`config.mk`:
```
export PLATFORM = asap7
export DESIGN_NAME = vacancy_debouncer
export DESIGN_NICKNAME = d
export VERILOG_FILES = /design/src/rtl/vacancy_debouncer.sv
export SDC_FILE = /design/constraint.sdc
export NUM_CORES = 1
export LEC_CHECK = 0
export ABC_AREA = 1
export BUFFER_PORTS_ARGS = -buffer_cell BUFx4_ASAP7_75t_R
export CAP_MARGIN = 0
export CORE_UTILIZATION = 53
export CORNER = BC
export DETAILED_ROUTE_END_ITERATION = 10
export PLACE_DENSITY = 0.72
export SLEW_MARGIN = 20
export SYNTH_ARGS = -nofsm -noshare
export SYNTH_HDL_FRONTEND = slang
export SYNTH_SLANG_ARGS = --single-unit
```
`constraint.sdc`:
```
# times in ps, capacitances in fF
create_clock -name clk -period 440 [get_ports clk]
set_clock_uncertainty 5 [all_clocks]
set_input_delay 22 -clock clk [delete_from_list [all_inputs] [get_ports clk]]
set_output_delay 22 -clock clk [all_outputs]
set_load 0.5 [all_outputs]
```
`src/rtl/vacancy_debouncer.sv`:
```
// Two-flop synchroniser plus per-spot debounce for the parking-spot switches.
// Emits clean spot state, arrival/departure pulses and a saturating arrival total.
module vacancy_debouncer #(
  parameter int unsigned N_SPOTS         = 8,
  parameter int unsigned DEBOUNCE_CYCLES = 1000000,
  parameter int unsigned CNT_W           = 20
) (
  input  logic               clk,
  input  logic               rst,
  input  logic [N_SPOTS-1:0] CH_raw,
  input  logic               clr_total,
  output logic [N_SPOTS-1:0] CH,
  output logic [N_SPOTS-1:0] arrive,
  output logic [N_SPOTS-1:0] depart,
  output logic               changed,
  output logic [7:0]         arrivals_total
);

  localparam logic [CNT_W-1:0] CntLast = CNT_W'(DEBOUNCE_CYCLES - 1);
  localparam int unsigned      PopW    = $clog2(N_SPOTS + 1);
  localparam int unsigned      SumW    = PopW + 8;

  logic [N_SPOTS-1:0] sync1, sync2;
  logic [CNT_W-1:0]   cnt_q [N_SPOTS];
  logic [CNT_W-1:0]   cnt_d [N_SPOTS];
  logic [N_SPOTS-1:0] ch_d, arrive_d, depart_d;
  logic               changed_d;
  logic [PopW-1:0]    pop;
  logic [SumW-1:0]    sum;
  logic [7:0]         total_d;

  // Debounce: a channel follows sync2 only after DEBOUNCE_CYCLES consecutive disagreements.
  always_comb begin
    ch_d     = CH;
    arrive_d = '0;
    depart_d = '0;
    for (int i = 0; i < int'(N_SPOTS); i++) begin
      cnt_d[i] = '0;
      if (sync2[i] != CH[i]) begin
        if (cnt_q[i] == CntLast) begin
          ch_d[i]     = sync2[i];
          arrive_d[i] = sync2[i];
          depart_d[i] = ~sync2[i];
        end else begin
          cnt_d[i] = cnt_q[i] + 1'b1;
        end
      end
    end
    changed_d = (|arrive_d) | (|depart_d);
  end

  // The total counts the already-registered arrive pulses, so it lags them by one cycle.
  always_comb begin
    pop = '0;
    for (int i = 0; i < int'(N_SPOTS); i++) begin
      pop = pop + PopW'(arrive[i]);
    end
    sum = SumW'(arrivals_total) + SumW'(pop);
    if (clr_total) begin
      total_d = 8'd0;
    end else if (sum > SumW'(255)) begin
      total_d = 8'hFF;
    end else begin
      total_d = sum[7:0];
    end
  end

  always_ff @(posedge clk or posedge rst) begin
    if (rst) begin
      sync1          <= '0;
      sync2          <= '0;
      CH             <= '0;
      arrive         <= '0;
      depart         <= '0;
      changed        <= 1'b0;
      arrivals_total <= 8'd0;
    end else begin
      sync1          <= CH_raw;
      sync2          <= sync1;
      CH             <= ch_d;
      arrive         <= arrive_d;
      depart         <= depart_d;
      changed        <= changed_d;
      arrivals_total <= total_d;
    end
  end

  always_ff @(posedge clk or posedge rst) begin
    if (rst) begin
      for (int i = 0; i < int'(N_SPOTS); i++) begin
        cnt_q[i] <= '0;
      end
    end else begin
      for (int i = 0; i < int'(N_SPOTS); i++) begin
        cnt_q[i] <= cnt_d[i];
      end
    end
  end

endmodule

```
==> results_dict.tcl, run 1 <==
set metrics [dict create \
    status "complete, no violations" \
    r2r_end "arrivals_total[4]" \
    worst_ep_required_time_ps 489 \
    num_vias 10100 \
    drt_iter0_drc 155 \
    htreeDepth 1 \
    finalNonFillerCells 1611 \
    avgViaCountPerCell 6.28 \
    fin_crit_ps 365 \
    ys_async_sr_fraction 1.00 \
    criticalPathCategory "reg2reg" \
    n_fill_cell 1650 \
    final_area_um2 191 \
    fp.dieH_um 19.6 \
    sequential_cell_area_um2 79.2 \
    clk_latency_ps 71 \
    cts_buffers 25 \
    core_area_um2 303 \
    cts.path.max_buffers 3 \
    synth_seq_cells 209 \
    wl_per_cell_um 1.55 \
    drv_cap 0 \
    root_buffer "BUFx4" \
    hold_viol 0 \
    layout_common_cells "DFFASRHQNx1 (209), TIEHIx1 (209), INVx1 (204)" \
    multi_input_area_um2 74.9 \
    place_area_um2 181 \
    synthCells 1151 \
    tns_ps 0 \
    r2r_slack_ps 75 \
    cp_max_fo 3 \
    startpoint "arrive[1]" \
    post_cts_resized 0 \
    timing.final.crit_share 0.829 \
    syn_avg_cell_area_um2 0.143 \
    cp_slowest_stage_delay_ps 55 \
    start_util 0.542 \
    clkTransAtPathRegs_ps 12 \
    critPathLaunchType "flop" \
    final_nets 1484 \
    crit_arrival_ps 413 \
    reg2reg_depth 11 \
    grt-ovfl-total 0 \
    synth_warnings 1 \
    crit_slowest_cell "FAx1" \
    drcViolationCount 0 \
    tightest_slew_ps 182 \
    min_path_type "in2async" \
    io_pins 44 \
    synth_cell_types 34 \
    path_buf_inv 3 \
    final_antenna_net_count 0 \
    dp_cells 1523 \
    syn_area_um2 164 \
    synth_top_flop_cell "DFFASRHQNx1" \
    power_leakage_nw 86.7 \
    crit_chain "FAx1 > FAx1 > INVx1 > FAx1 > INVx1 > FAx1 > FAx1 > INVx1 > OAI21x1 > XOR2x2 > AOI21x1" \
    wl_um 2500 \
    rows 64 \
    grt_usage 0.0802 \
    slew_headroom 0.432 \
    clock-sinks 209 \
    r2r-start "arrive[1]" \
    peakVddDrop_v 0.00240 \
    syn_to_final_growth_pct 16.2 \
    endpoint_kind "flop" \
    critPathTopFamily "adder cells" \
    grt_pass1_vias 9518 \
    setup-violations-final 0 \
    slew_violations 0 \
    cp_common_cell "FAx1" \
    port_buffers 43 \
    dieArea_um2 384 \
    cts_tree "built" \
    rsz0062_at_grt "false" \
    drive_gt1_frac 0.198 \
    dpl.hpwl_um 1830 \
    p_per_area_mw_per_mm2 5940 \
    grt_max_degree 63 \
    globalplace.congestion 0.543 \
    drt_pre_antenna_iters 4 \
    die_w_um 19.6 \
    ys_seq_area_frac 0.482 \
    grt_pass1_wl_um 4240 \
    fmax_mhz 2740 \
    diodes 0 \
    hold_slack_ps 3.17 \
]
tightest hold or removal path, cell delays in order:
cell   delay, ps
BUFx2         10
BUFx4         17
BUFx2         14
INVx3         29
logic make-up (layout without fill, tap and decap cells):
family                     after synthesis  after routing  share of synthesized area
xor gates and xnor gates                22             22                     0.0215
other                                    1            209                   0.000266
AOI/OAI and AO/OA                      146            146                     0.0932
adders and majority gates                5              5                    0.00621
buffers and inverters                  222            346                     0.0619
DFF                                    209            209                      0.482
and+or+nand+nor                        546            546                      0.335
area by class of cell:
class | instances | share of cell area
Clock buffer | 41 | 0.0336
Clock inverter | 1 | 0.000458
Inverter | 212 | 0.0495
Multi-Input combinational cell | 719 | 0.392
Sequential cell | 209 | 0.415
Tap cell | 128 | 0.0195
Tie cell | 209 | 0.0479
Timing Repair Buffer | 92 | 0.0422
cells in the mapped netlist, types with 9 or more instances:
cell type / count / share of area
DFFASRHQNx1: 209 / 0.48
INVx1: 205 / 0.055
NAND2x1: 155 / 0.083
NOR2x1: 131 / 0.070
AND3x1: 111 / 0.059
OA21x2: 44 / 0.027
AOI21x1: 41 / 0.029
AO21x1: 38 / 0.020
AND2x2: 31 / 0.017
NAND3x1: 27 / 0.026
OAI21x1: 21 / 0.015
NOR2x2: 15 / 0.013
NOR3x1: 14 / 0.014
XOR2x2: 14 / 0.014
OR4x1: 12 / 0.0075
AND4x1: 11 / 0.0068
NAND2x2: 11 / 0.0098
OR2x2: 10 / 0.0053
BUFx2: 9 / 0.0040
power by group:
part / switching, mW / internal (mW) / total, mW
registers: 0.00869 / 0.421 / 0.429
clock network: 0.251 / 0.369 / 0.620
logic: 0.0584 / 0.0261 / 0.0845
total: 0.318 / 0.816 / 1.13
stage by stage:
stage	setup WS, ps	utilization	total power, mW
3_5_place_dp	78.5	0.597	0.514
2_1_floorplan	17.2	-	0.505
3_3_place_gp	84.5	0.597	0.514
6_report	75.4	0.630	1.13
5_1_grt	56.7	0.630	1.17
4_1_cts	73.2	0.630	1.14
sequential cells by signal (all words and copies together) (netlist names):
signal	count
arrive	8
sync2	8
cnt_q	160
CH	8
changed	1
sync1	8
arrivals_total	8
depart	8
routing by layer:
metal	GRT usage	up-vias	routed length, µm
M7	0	-	0
M5	0.0175	0	65
M1	-	4012	-
M3	0.165	346	1260
M4	0.0168	54	183
M2	0.194	5706	991
M6	0	0	0
how the worst max path moves through the flow:
| stage | cells after the start | endpoint |
|---|---|---|
| floorplan | 1 | CH[0] |
| global placement | 11 | arrivals_total[4] |
| detailed placement | 11 | arrivals_total[4] |
| CTS | 11 | arrivals_total[4] |
| global route | 11 | arrivals_total[4] |
| finish | 11 | arrivals_total[4] |
repair_timing:
action / in CTS / in global routing
setup buffers: 0 / 0
hold endpoints to repair: 75 / 0
hold buffers: 46 / 0
Note: power is estimated with default switching activity, not from simulation.
==> inputs of run 2 (changes only) <==
--- a/config.mk
+++ b/config.mk
@@ -11,7 +11,7 @@
 export CORE_UTILIZATION = 53
 export CORNER = BC
 export DETAILED_ROUTE_END_ITERATION = 10
-export PLACE_DENSITY = 0.72
+export PLACE_DENSITY = 0.75
 export SLEW_MARGIN = 20
 export SYNTH_ARGS = -nofsm -noshare
 export SYNTH_HDL_FRONTEND = slang
==> constraint.sdc (replaced) <==
# times in ps, capacitances in fF
create_clock -name clk -period 330 [get_ports clk]
set_clock_uncertainty 5 [all_clocks]
set_input_delay 16.5 -clock clk [delete_from_list [all_inputs] [get_ports clk]]
set_output_delay 16.5 -clock clk [all_outputs]
set_load 0.5 [all_outputs]
==> run 2 against run 1 <==
Compared with the run above:
- the flow now finishes with violations (negative setup slack)
- sequential share of layout area is 0.28 points lower
- fmax is 3.5% higher
- routed wire length is 1.1% higher
- highest routed layer unchanged
- total power is 33% higher
- register-to-register slack worse by 98 ps
- sequential power is 33% higher
- largest cell class unchanged
- die area stayed put
- utilization is 0.42 points higher
- clock power is 31% higher
- combinational power is 38% higher
- largest power group unchanged
==> results_dict.tcl, run 2 (same netlist as run 1, synthesis figures left out) <==
set metrics [dict create \
    core_area_um2 303 \
    p_int_mw 1.08 \
    wl_um 2530 \
    combPwrFrac 0.078 \
    timing.final.crit_share 1.07 \
    power_leakage_nw 88.0 \
    dpl.hpwl_um 1870 \
    clock-sinks 209 \
    worst_ep_required_time_ps 380 \
    htreeDepth 1 \
    layout_common_cells "DFFASRHQNx1 (209), TIEHIx1 (209), INVx1 (204)" \
    dp_slack_ps -28.0 \
    final_antenna_net_count 0 \
    dieArea_um2 384 \
    root_buffer "BUFx4" \
    final_nets 1501 \
    num_vias 10200 \
    cts_tree "built" \
    criticalPathCategory "reg2reg" \
    slew_headroom 0.546 \
    post_cts_resized 0 \
    setup-violations-final 8 \
    final_area_um2 192 \
    drv_cap 0 \
    grt_pass1_wl_um 4360 \
    globalplace.congestion 0.548 \
    p_seq_frac 0.381 \
    drt_pre_antenna_iters 4 \
    largest_reg_flops 160 \
    cp_max_fo 3 \
    setup_slack_ps -22.4 \
    fp.dieH_um 19.6 \
    tightest_slew_ps 145 \
    hold_viol 0 \
    wl_per_cell_um 1.55 \
    syn_to_final_growth_pct 17.0 \
    drt_iter0_drc 159 \
    cts_buffers 25 \
    start_util 0.542 \
    rows 64 \
    n_fill_cell 1644 \
    drcViolationCount 0 \
    fmax_mhz 2840 \
    largest_register "cnt_q" \
    port_buffers 43 \
    clk_latency_ps 72 \
    critPathLaunchType "flop" \
    fin_crit_ps 352 \
    clkTransAtPathRegs_ps 12 \
    crit_arrival_ps 402 \
    grt_max_degree 51 \
    io_pins 44 \
    p_per_area_mw_per_mm2 7820 \
    power.share.clock 0.542 \
    avgViaCountPerCell 6.24 \
    diodes 0 \
    cts.path.max_buffers 3 \
    swShare 0.284 \
    switchingPower_mw 0.427 \
    grt_usage 0.0823 \
    slew_violations 0 \
    die_w_um 19.6 \
    peakVddDrop_v 0.00408 \
    min_path_type "in2reg" \
    grt-ovfl-total 0 \
    violations "negative setup slack" \
    finalPower_mw 1.50 \
    endpoint_kind "flop" \
    rsz0062_at_grt "true" \
    status "complete, but fails checks" \
    place_area_um2 182 \
    grt_pass1_vias 9792 \
    drive_gt1_frac 0.207 \
]
-- run 2: cell count changes in the layout (fill, tap and decap cells not counted), sizes merged --
cell  change
BUF      +16
INV       +1
-- run 2: metrics by stage --
stage | utilization | hold WS [ps] | std cells | TNS (ps)
6_report | 0.634 | 4.10 | 1628 | -141
5_1_grt | 0.634 | 0.620 | 1628 | -292
4_1_cts | 0.632 | -47.0 | 1621 | -157
3_5_place_dp | 0.600 | 17.8 | 1530 | -187
3_3_place_gp | 0.600 | 17.7 | 1530 | -106
2_1_floorplan | - | 1.53 | 1359 | -37.4
-- run 2: timing repair --
action | CTS | global route
endpoints found under the hold margin | 75 | 10
setup buffers | 1 | 0
endpoints found under the setup margin | 8 | 8
pin swaps | 5 | 1
hold buffers | 48 | 7
-- run 2: final timing paths --
check                      startpoint                 to  slack, ps  cells past startpoint
min                         CH_raw[3]           sync1[3]          4                      6
max                         arrive[0]  arrivals_total[4]        -22                     11
max reg2reg                 arrive[0]  arrivals_total[4]        -22                     11
min reg2reg                  sync1[2]           sync2[2]         25                      1
max in group asynchronous         rst          cnt_q[99]        224                      7
min in group asynchronous         rst          cnt_q[70]          5                      6
-- run 2: cell type report --
cell class,instances,area [µm²],share of cell area
sequential,209,79.2,0.412
multi-input combinational,719,74.9,0.389
timing repair buffer,109,9.48,0.0493
inverter,212,9.48,0.0493
tie,209,9.14,0.0475
clock buffer,40,6.20,0.0322
tap,128,3.73,0.0194
clock inverter,2,0.160,0.000834
-- run 2: layer usage --
layer	part of all wire	track usage	routed length, µm
M5	0.020	0.0160	51
M6	0	0	0
M4	0.080	0.0162	203
M7	0	0	0
M3	0.51	0.172	1300
M2	0.38	0.198	970
-- run 2: power by group through the flow --
stage | sequential (mW) | combinational [mW] | clock, mW
2_1_floorplan | 0.585 | 0.0874 | 0
3_3_place_gp | 0.585 | 0.101 | 0
3_5_place_dp | 0.585 | 0.101 | 0
4_1_cts | 0.573 | 0.114 | 0.825
5_1_grt | 0.573 | 0.124 | 0.854
6_report | 0.572 | 0.117 | 0.815
-- run 2: critical path: stages, from the launching register on --
cell and delay [ps]:
DFFASRHQNx1 49, FAx1 45, FAx1 44, INVx1 14, FAx1 47, INVx1 13, FAx1 24, FAx1 28
INVx1 15, OAI21x1 18, XOR2x2 25, AOI21x1 8
